<file path="config.mk">
export PLATFORM = ihp-sg13g2
export DESIGN_NAME = uart_echo_sched_flat
export DESIGN_NICKNAME = d
export VERILOG_FILES = /design/src/rtl/uart_echo_sched_pkg.sv /design/src/rtl/uart_echo_sched_if.sv /design/src/rtl/uart_echo_sched_sat_counter.sv /design/src/rtl/uart_echo_sched.sv /design/src/flat_wrapper.sv
export SDC_FILE = /design/constraint.sdc
export NUM_CORES = 1
export LEC_CHECK = 0
export BUFFER_PORTS_ARGS = -buffer_cell sg13g2_buf_2
export CORE_MARGIN = 20
export CORE_UTILIZATION = 43
export DETAILED_ROUTE_END_ITERATION = 16
export PLACE_DENSITY = 0.67
export REMOVE_ABC_BUFFERS = 1
export SLEW_MARGIN = 25
export SYNTH_ARGS = -nofsm -noshare
export SYNTH_HDL_FRONTEND = slang
export SYNTH_SLANG_ARGS = --single-unit
</file>
<file path="constraint.sdc">
create_clock -name clk -period 3.18 [get_ports clk]
set_input_delay 0.636 -clock clk [delete_from_list [all_inputs] [get_ports clk]]
set_output_delay 0.636 -clock clk [all_outputs]
set_load 0.03 [all_outputs]
</file>
<file path="src/rtl/uart_echo_sched_pkg.sv">
// Shared types and defaults for the UART echo scheduler.
package uart_sched_pkg;
  localparam int DATA_WD_DEF = 8;
  localparam int CNT_WD_DEF  = 16;

  typedef enum logic [2:0] {
    IDLE  = 3'd0,
    READ  = 3'd1,
    LATCH = 3'd2,
    SEND  = 3'd3,
    WAIT  = 3'd4,
    GAP   = 3'd5
  } state_e;
endpackage

</file>
<file path="src/rtl/uart_echo_sched_if.sv">
// Receiver / FIFO / transmitter signals seen by the echo scheduler.
interface uart_echo_sched_if #(parameter int DATA_WD = uart_sched_pkg::DATA_WD_DEF);
  logic [DATA_WD-1:0] rx_frame;
  logic               rx_done;
  logic               frame_error;
  logic               fifo_full;
  logic               fifo_empty;
  logic [DATA_WD-1:0] fifo_dout;
  logic               fifo_wr_en;
  logic [DATA_WD-1:0] fifo_din;
  logic               fifo_rd_en;
  logic               tx_frame_en;
  logic [DATA_WD-1:0] tx_data;
  logic               tx_done;

  // master: surrounding receiver, FIFO and transmitter
  modport master (
    output rx_frame, rx_done, frame_error, fifo_full, fifo_empty, fifo_dout, tx_done,
    input  fifo_wr_en, fifo_din, fifo_rd_en, tx_frame_en, tx_data
  );

  // slave: the scheduler itself
  modport slave (
    input  rx_frame, rx_done, frame_error, fifo_full, fifo_empty, fifo_dout, tx_done,
    output fifo_wr_en, fifo_din, fifo_rd_en, tx_frame_en, tx_data
  );
endinterface

</file>
<file path="src/rtl/uart_echo_sched_sat_counter.sv">
// Status counter that sticks at all-ones; clear wins over increment.
module sat_counter #(
  parameter int W = 16
) (
  input  logic         clk,
  input  logic         rst,
  input  logic         inc_i,
  input  logic         clr_i,
  output logic [W-1:0] cnt_o
);
  logic [W-1:0] cnt_q;

  always_ff @(posedge clk or posedge rst) begin
    if (rst)                        cnt_q <= '0;
    else if (clr_i)                 cnt_q <= '0;
    else if (inc_i && cnt_q != '1)  cnt_q <= cnt_q + 1'b1;
  end

  assign cnt_o = cnt_q;
endmodule

</file>
<file path="src/rtl/uart_echo_sched.sv">
// Sequences UART rx -> FIFO -> UART tx echo: filtered write path plus a
// one-frame-at-a-time drain FSM with optional gap and tx_done watchdog.
module uart_echo_sched
  import uart_sched_pkg::*;
#(
  parameter int DATA_WD        = DATA_WD_DEF,
  parameter int CNT_WD         = CNT_WD_DEF,
  parameter int GAP_CYCLES     = 0,
  parameter int TIMEOUT_CYCLES = 200000
) (
  input  logic              clk,
  input  logic              rst,
  input  logic              en,
  input  logic              clr_cnt,
  uart_echo_sched_if.slave  bus,
  output logic              busy,
  output logic              timeout_err,
  output logic [CNT_WD-1:0] rx_cnt,
  output logic [CNT_WD-1:0] tx_cnt,
  output logic [CNT_WD-1:0] err_cnt,
  output logic [CNT_WD-1:0] ovf_cnt
);
  localparam int WD_W     = (TIMEOUT_CYCLES > 1) ? $clog2(TIMEOUT_CYCLES) : 1;
  localparam int GAP_W    = (GAP_CYCLES > 1) ? $clog2(GAP_CYCLES) : 1;
  localparam int GAP_LAST = (GAP_CYCLES > 0) ? GAP_CYCLES - 1 : 0;
  localparam int NCNT     = 4;

  state_e             state_q;
  logic               rd_en_q, txen_q, tmo_q;
  logic [DATA_WD-1:0] tx_data_q;
  logic [WD_W-1:0]    wdog_q;
  logic [GAP_W-1:0]   gap_q;

  // write path is purely combinational so the strobe lands with rx_done
  logic rx_ok, err_inc, ovf_inc, tx_inc;
  assign rx_ok          = bus.rx_done & en;
  assign bus.fifo_din   = bus.rx_frame;
  assign bus.fifo_wr_en = rx_ok & ~bus.frame_error & ~bus.fifo_full;
  assign err_inc        = rx_ok & bus.frame_error;
  assign ovf_inc        = rx_ok & ~bus.frame_error & bus.fifo_full;
  assign tx_inc         = (state_q == WAIT) & bus.tx_done;

  always_ff @(posedge clk or posedge rst) begin
    if (rst) begin
      state_q   <= IDLE;
      rd_en_q   <= 1'b0;
      txen_q    <= 1'b0;
      tmo_q     <= 1'b0;
      tx_data_q <= '0;
      wdog_q    <= '0;
      gap_q     <= '0;
    end else begin
      rd_en_q <= 1'b0;
      txen_q  <= 1'b0;
      if (clr_cnt) tmo_q <= 1'b0;
      case (state_q)
        IDLE: if (en && !bus.fifo_empty) begin
          state_q <= READ;
          rd_en_q <= 1'b1;
        end
        READ: state_q <= LATCH;
        LATCH: begin
          tx_data_q <= bus.fifo_dout;
          txen_q    <= 1'b1;
          state_q   <= SEND;
        end
        SEND: begin
          wdog_q  <= '0;
          state_q <= WAIT;
        end
        WAIT: begin
          if (bus.tx_done) begin
            gap_q   <= '0;
            state_q <= (GAP_CYCLES == 0) ? IDLE : GAP;
          end else if (wdog_q == WD_W'(TIMEOUT_CYCLES - 1)) begin
            if (!clr_cnt) tmo_q <= 1'b1;
            state_q <= IDLE;
          end else begin
            wdog_q <= wdog_q + 1'b1;
          end
        end
        GAP: begin
          if (gap_q == GAP_W'(GAP_LAST)) state_q <= IDLE;
          else                           gap_q   <= gap_q + 1'b1;
        end
        default: state_q <= IDLE;
      endcase
    end
  end

  assign bus.fifo_rd_en  = rd_en_q;
  assign bus.tx_frame_en = txen_q;
  assign bus.tx_data     = tx_data_q;
  assign busy            = (state_q != IDLE);
  assign timeout_err     = tmo_q;

  logic [NCNT-1:0]             inc;
  logic [NCNT-1:0][CNT_WD-1:0] cnt;
  assign inc = {ovf_inc, err_inc, tx_inc, bus.fifo_wr_en};

  for (genvar i = 0; i < NCNT; i++) begin : g_cnt
    sat_counter #(.W(CNT_WD)) u_cnt (
      .clk   (clk),
      .rst   (rst),
      .inc_i (inc[i]),
      .clr_i (clr_cnt),
      .cnt_o (cnt[i])
    );
  end

  assign rx_cnt  = cnt[0];
  assign tx_cnt  = cnt[1];
  assign err_cnt = cnt[2];
  assign ovf_cnt = cnt[3];
endmodule

</file>
<file path="src/flat_wrapper.sv">
// flat-port wrapper written by rule: the top's interface ports become plain ports
module uart_echo_sched_flat import uart_sched_pkg::*;
#(
  parameter int DATA_WD        = DATA_WD_DEF,
  parameter int CNT_WD         = CNT_WD_DEF,
  parameter int GAP_CYCLES     = 0,
  parameter int TIMEOUT_CYCLES = 200000
)
  (clk, rst, en, clr_cnt, busy, timeout_err, rx_cnt, tx_cnt, err_cnt, ovf_cnt, bus_rx_frame, bus_rx_done, bus_frame_error, bus_fifo_full, bus_fifo_empty, bus_fifo_dout, bus_tx_done, bus_fifo_wr_en, bus_fifo_din, bus_fifo_rd_en, bus_tx_frame_en, bus_tx_data);
  uart_echo_sched_if #(.DATA_WD(DATA_WD)) bus_i ();
  input  logic clk;
  input  logic rst;
  input  logic en;
  input  logic clr_cnt;
  output logic busy;
  output logic timeout_err;
  output logic [CNT_WD-1:0] rx_cnt;
  output logic [CNT_WD-1:0] tx_cnt;
  output logic [CNT_WD-1:0] err_cnt;
  output logic [CNT_WD-1:0] ovf_cnt;
  input wire logic [$bits(bus_i.rx_frame)-1:0] bus_rx_frame;
  input wire logic [$bits(bus_i.rx_done)-1:0] bus_rx_done;
  input wire logic [$bits(bus_i.frame_error)-1:0] bus_frame_error;
  input wire logic [$bits(bus_i.fifo_full)-1:0] bus_fifo_full;
  input wire logic [$bits(bus_i.fifo_empty)-1:0] bus_fifo_empty;
  input wire logic [$bits(bus_i.fifo_dout)-1:0] bus_fifo_dout;
  input wire logic [$bits(bus_i.tx_done)-1:0] bus_tx_done;
  output wire logic [$bits(bus_i.fifo_wr_en)-1:0] bus_fifo_wr_en;
  output wire logic [$bits(bus_i.fifo_din)-1:0] bus_fifo_din;
  output wire logic [$bits(bus_i.fifo_rd_en)-1:0] bus_fifo_rd_en;
  output wire logic [$bits(bus_i.tx_frame_en)-1:0] bus_tx_frame_en;
  output wire logic [$bits(bus_i.tx_data)-1:0] bus_tx_data;
  assign bus_i.rx_frame = bus_rx_frame;
  assign bus_i.rx_done = bus_rx_done;
  assign bus_i.frame_error = bus_frame_error;
  assign bus_i.fifo_full = bus_fifo_full;
  assign bus_i.fifo_empty = bus_fifo_empty;
  assign bus_i.fifo_dout = bus_fifo_dout;
  assign bus_i.tx_done = bus_tx_done;
  assign bus_fifo_wr_en = bus_i.fifo_wr_en;
  assign bus_fifo_din = bus_i.fifo_din;
  assign bus_fifo_rd_en = bus_i.fifo_rd_en;
  assign bus_tx_frame_en = bus_i.tx_frame_en;
  assign bus_tx_data = bus_i.tx_data;
  uart_echo_sched #(.DATA_WD(DATA_WD), .CNT_WD(CNT_WD), .GAP_CYCLES(GAP_CYCLES), .TIMEOUT_CYCLES(TIMEOUT_CYCLES)) u_core (.clk(clk), .rst(rst), .en(en), .clr_cnt(clr_cnt), .bus(bus_i), .busy(busy), .timeout_err(timeout_err), .rx_cnt(rx_cnt), .tx_cnt(tx_cnt), .err_cnt(err_cnt), .ovf_cnt(ovf_cnt));
endmodule
</file>
# [After elaboration in Yosys (flattened, before gate mapping)]
# Cells that the tools add are included.
[op_classes] addsub=6 n_eq_ne=16 mux=27 bitwise_logic=8 n_reduce_logical=17
[op_table] cell="$mux 16" n=8
[op_table] cell="$add 16x1->16 const B" n=4
[op_table] cell="$ne 16x16->1 const B" n=4
[op_table] cell="$mux 18" n=2
[op_table] cell="$pmux 18 s2" n=1
[op_table] cell="$add 18x1->18 const B" n=1
[op_table] cell="$eq 18x18->1 const B" n=1
[op_table] cell="$pmux 3 s6" n=1
[op_table] cell="$mux 3" n=4
[op_table] cell="$reduce_bool 2->1" n=6
[op_table] cell="$mux 1" n=10
[op_table] cell="$ne 2x2->1 const B" n=4
[op_table] cell="$and 1x1->1" n=6
[op_table] cell="$eq 3x2->1 const B" n=2
[op_table] cell="$eq 3x3->1 const B" n=2
[op_table] cell="$reduce_and 3->1" n=2
[op_table] cell="$logic_and 1x1->1" n=5
[op_table] cell="$eq 3x1->1 const B" n=1
[op_table] cell="$logic_not 3->1" n=1
[op_table] cell="$ne 3x3->1 const B" n=1
[op_table] cell="$reduce_bool 3->1" n=1
[op_table] cell="$ne 2x1->1 const B" n=1
[op_table] cell="$not 1->1" n=2
[op_table] cell="$pmux 1 s2" n=1
[op_table] cell="other kinds (3)" n=3
[totals] reg_bits=97 in_bits=25 output_inout_bits=85 elab_cells=85

# [Longest topological paths before layout]
[depth] depth_word=6 depth_mapped=7 depth_no_buf=4

# [Hierarchy]
# From an unflattened synthesis, not the netlist that was laid out.
[hier_totals] cells_unflattened=577 area_unflattened_um2=9407.7
[modules_own_cells] module="sat_counter" n_inst=4 cells_per_inst=97 area_each_um2=1562.2 seq_area_each_um2=783.8
[modules_own_cells] module="uart_echo_sched" n_inst=1 cells_per_inst=189 area_each_um2=3158.9 seq_area_each_um2=1567.6

# [Worst setup path before layout]
# Ideal clock, no wire load.
[synth_path] path_type="input to output" start="input bus_frame_error" end="output bus_fifo_wr_en" arrival_ns=1.079 required_time_ns=2.544 path_slack_ns=1.465 path_stages=3 n_path_buf=1 path_cell_list="nand3b_1 > buf_2 > nor2_1"
[synth_between] elab_chain_len=3
[synth_rtl] item="from (decl)" line="flat_wrapper.sv:23" text="input wire logic [$bits(bus_i.frame_error)-1:0] bus_frame_error;"
[synth_rtl] item="$not 1->1" line="uart_echo_sched.sv:38" text="assign bus.fifo_wr_en = rx_ok & ~bus.frame_error & ~bus.fifo_full;"
[synth_rtl] item="$and 1x1->1 (2 in series)" line="uart_echo_sched.sv:38"
[synth_rtl] item="to (decl)" line="flat_wrapper.sv:28" text="output wire logic [$bits(bus_i.fifo_wr_en)-1:0] bus_fifo_wr_en;"
# No other way between the ends.

# [Final worst setup path]
[layout_path] start="input en" end="output bus_fifo_wr_en"
[layout_between] elab_chain_len=3
[layout_rtl] item="from (decl)" line="flat_wrapper.sv:13" text="input logic en;"
[layout_rtl] item="$and 1x1->1" line="uart_echo_sched.sv:36" text="assign rx_ok = bus.rx_done & en;"
[layout_rtl] item="$and 1x1->1 (2 in series)" line="uart_echo_sched.sv:38"
# No other way between the ends.

==> summary.md <==
| Metric | Value |
|---|---|
| CP top delay family | `buffers and inverters` |
| Max cap viols | `0` |
| HP Class | `register to register` |
| Cell taking the most area after synthesis | `dfrbpq_1` |
| PostCTS Resize Cnt | `0` |
| Area grow syn2layout | `15.66%` |
| Clock Pin Slew Worst Setup and Hold Paths | `0.03 ns` |
| Pre-Repair DR Iteration Count | `4` |
| Min Hold Slack | `just under 0.3 ns` |
| Starting density of the core | `0.4500` |
| Total negative slack | `0 ns` |
| Synth Flop Type | `dfrbpq_1` |
| Reg area | `4703 sq um` |
| Worst-Margin Slew | `between 0.3 and 0.4 ns` |
| Crit-path cells | `buf_2 -> nand3b_1 -> buf_1 -> nor2_1 -> buf_2` |
| Avg Vias per Cell | `6.688` |
| Clk network pwr share | `0.338` |
| Flop pwr share | `0.551` |
| CTS tree | `built` |
| Dpl cell area | `10410 sq um` |
| CP dominant cell by count | `buf_2` |
| Synth warn | `1` |
| Die width | `189.8 um` |
| Post-DP HPWL | `14940 um` |
| Nets | `735` |
| Combinational Power Share | `0.111` |
| Core area | `~21000 sq um` |
| Synthesis-stage register bit count | `96` |
| DRC violations left | `0` |
| Die footprint | `between 30000 and 40000 sq um` |
| H-tree levels | `4` |
| Crit path capture type | `primary output` |
| Antenna violations before repair | `0` |
| Grt ovf | `0` |
| Critical path class | `input pin to primary output` |
| DIE HEIGHT | `between 150 and 200 um` |
| Worst setup startpoint | `en` |
| Rel. slew slack | `0.8493` |
| I/O pin cnt | `between 100 and 150` |
| Critical path launch point type | `input pin` |
| P_leak | `roughly 700 nW` |
| Post-synthesis area per instance | `15.87 sq um` |
| Drt total wl | `around 19000 um` |
| First-pass GRT wire length | `just over 30000 um` |
| Tcrit/Tclk final | `0.6166` |
| Largest net degree at the start of global routing | `17` |
| Maximum vdd drop | `4405 uV` |
| FMAX | `approximately 500 MHz` |
| GPL Wtd Cong | `between 0.5 and 0.6` |
| Count of cell types in the netlist | `29` |
| Hold Crit Start | `u_core.timeout_err` |
| Share of the synthesized area in the top cell type | `0.4874` |
| Synth Instances | `roughly 600` |
| CTS Sinks | `96` |
| Clk buf depth | `2` |
| Final setup viols | `0` |
| Max-fanout violation count | `1` |
| Post-CTS setup buffers | `0` |
| Pwr/cell area | `294.8 nW/um^2` |
| Cell-internal power | `0.002653 W` |
| Post-route cell area | `11160 sq um` |
| Most area-consuming cells after synthesis | `dfrbpq_1, mux2_1, a21oi_1` |
| Mapped Area | `~9600 sq um` |
| Row Count | `38` |
| Failing checks | `fanout limit` |
| Run status | `complete, but fails checks` |
| Post-synthesis sequential area ratio | `0.4874` |
| Max Slew Vio Count | `0` |
| Worst path required time | `between 2 and 3 ns` |
| Synth cell count leaders | `dfrbpq_1, nor2_1, a21oi_1` |
| # port buffers | `between 90 and 100` |
| Worst Skew | `a little under 0.01 ns` |
| Via count of the first global-routing pass | `~4600` |
| RSZ-0062 raised after global routing | `no` |
| Critical path arrival | `1.32 ns` |
| Clock insertion delay at the later pin of the skew report | `~0.30 ns` |
| WL/cell | `about 27 um` |
| Antenna diodes | `0` |
| Tap Count | `0` |
| Fill cells | `between 1000 and 1500` |
| DRT iter0 DRCs | `253` |
| GRT Total Usage | `0.07168` |
| Post-layout minimum cycle time | `1.961 ns` |
| Antenna Nets Post-Route | `0` |
| CTS Buf Count | `17` |
| Crit-path max cell delay | `around 0.20 ns` |
| Vias | `about 4700` |
| R2r startpoint | `u_core.g_cnt[1].u_cnt.cnt_o[0]` |
| Sw frac | `0.1935` |
| Share of cells above drive strength 1 | `0.1667` |
| Post-CTS Hold Fix Bufs | `0` |
| Maximum fanout along the worst path | `8` |
| Root Buffer | `buf_8` |
| Final hold violations | `0` |
| Area of the multi-input gates | `4398 sq um` |
| WP buf/inv | `3` |
| Max stage delay cell, worst path | `buf_1` |
| Net Switching | `around 0.00064 W` |
| Count leader, synth | `dfrbpq_1` |
## layer usage
metal	global-route usage	up-vias	routed length (um)
Metal1	-	2406	-
Metal2	0.1819	2204	10390
Metal3	0.1126	125	8423
Metal4	0	0	559
Metal5	0	-	0
## final cells by class
cell class / count / share of cell area
sequential: 96 / 0.4214
clock buffer: 17 / 0.06714
multi-input combinational: 428 / 0.3941
inverter: 39 / 0.01902
timing repair buffer: 128 / 0.09836
## layout by cell type, fill, tap and decap left out, drive strengths merged, types with 26 or more instances in the layout
cell type,n
buf,145
mux2,34
nor3,44
nand4,26
nand2,37
nor2b,30
dfrbpq,96
nand3,27
nor2,55
a21oi,48
inv,39
## registers in the layout, summed over array words and instances, names as in the netlist
signal / count
u_core.bus.tx_data: 8
u_core.g_cnt.u_cnt.cnt_o: 64
u_core.timeout_err: 1
u_core.wdog_q: 18
u_core.bus.tx_frame_en: 1
u_core.state_q: 3
u_core.bus.fifo_rd_en: 1
## logic make-up after synthesis
| group | share of synthesized area |
|---|---|
| flops | 0.4874 |
| simple gates | 0.3088 |
| mux | 0.06393 |
| buf+inv | 0.05679 |
| xor+xnor | 0.001504 |
| compound gates | 0.08160 |
## power groups by stage
stage                     Clock [W]  Combinational (W)  Sequential, W
after floorplan                   0           0.000176        0.00188
after detailed placement          0           0.000373        0.00183
after global placement            0           0.000364        0.00182
final                       0.00111           0.000367        0.00181
after CTS                   0.00113           0.000373        0.00181
after global routing        0.00117           0.000399        0.00182
## metrics by stage
| step | power (W) | worst slack (ns) | utilization | std cells |
|---|---|---|---|---|
| 2_1_floorplan | 0.002052 | 0.6812 | - | 563 |
| 3_3_place_gp | 0.002188 | 1.218 | 0.4855 | 691 |
| 3_5_place_dp | 0.002200 | 1.214 | 0.4855 | 691 |
| 4_1_cts | 0.003314 | 1.209 | 0.5205 | 708 |
| 5_1_grt | 0.003395 | 1.167 | 0.5205 | 708 |
| 6_report | 0.003290 | 1.219 | 0.5205 | 708 |
## worst paths after layout
kind                       depth (start not counted)  slack, ns                              end
max reg2reg                                        4       1.82   u_core.g_cnt[1].u_cnt.cnt_o[7]
min reg2reg                                        2       0.29               u_core.timeout_err
min in group asynchronous                          2       0.72  u_core.g_cnt[0].u_cnt.cnt_o[13]
max                                                5       1.22                   bus_fifo_wr_en
max in group asynchronous                          5       1.65                 u_core.wdog_q[6]
min                                                2       0.29               u_core.timeout_err
## worst reg2reg max path, delay by kind of cell, from the launching register on
| family | cells | stage delay (ns) |
|---|---|---|
| mux | 1 | 0.16 |
| flops | 1 | 0.25 |
| simple gates | 3 | 0.83 |
No activity file was read; power rests on OpenSTA's default activity.
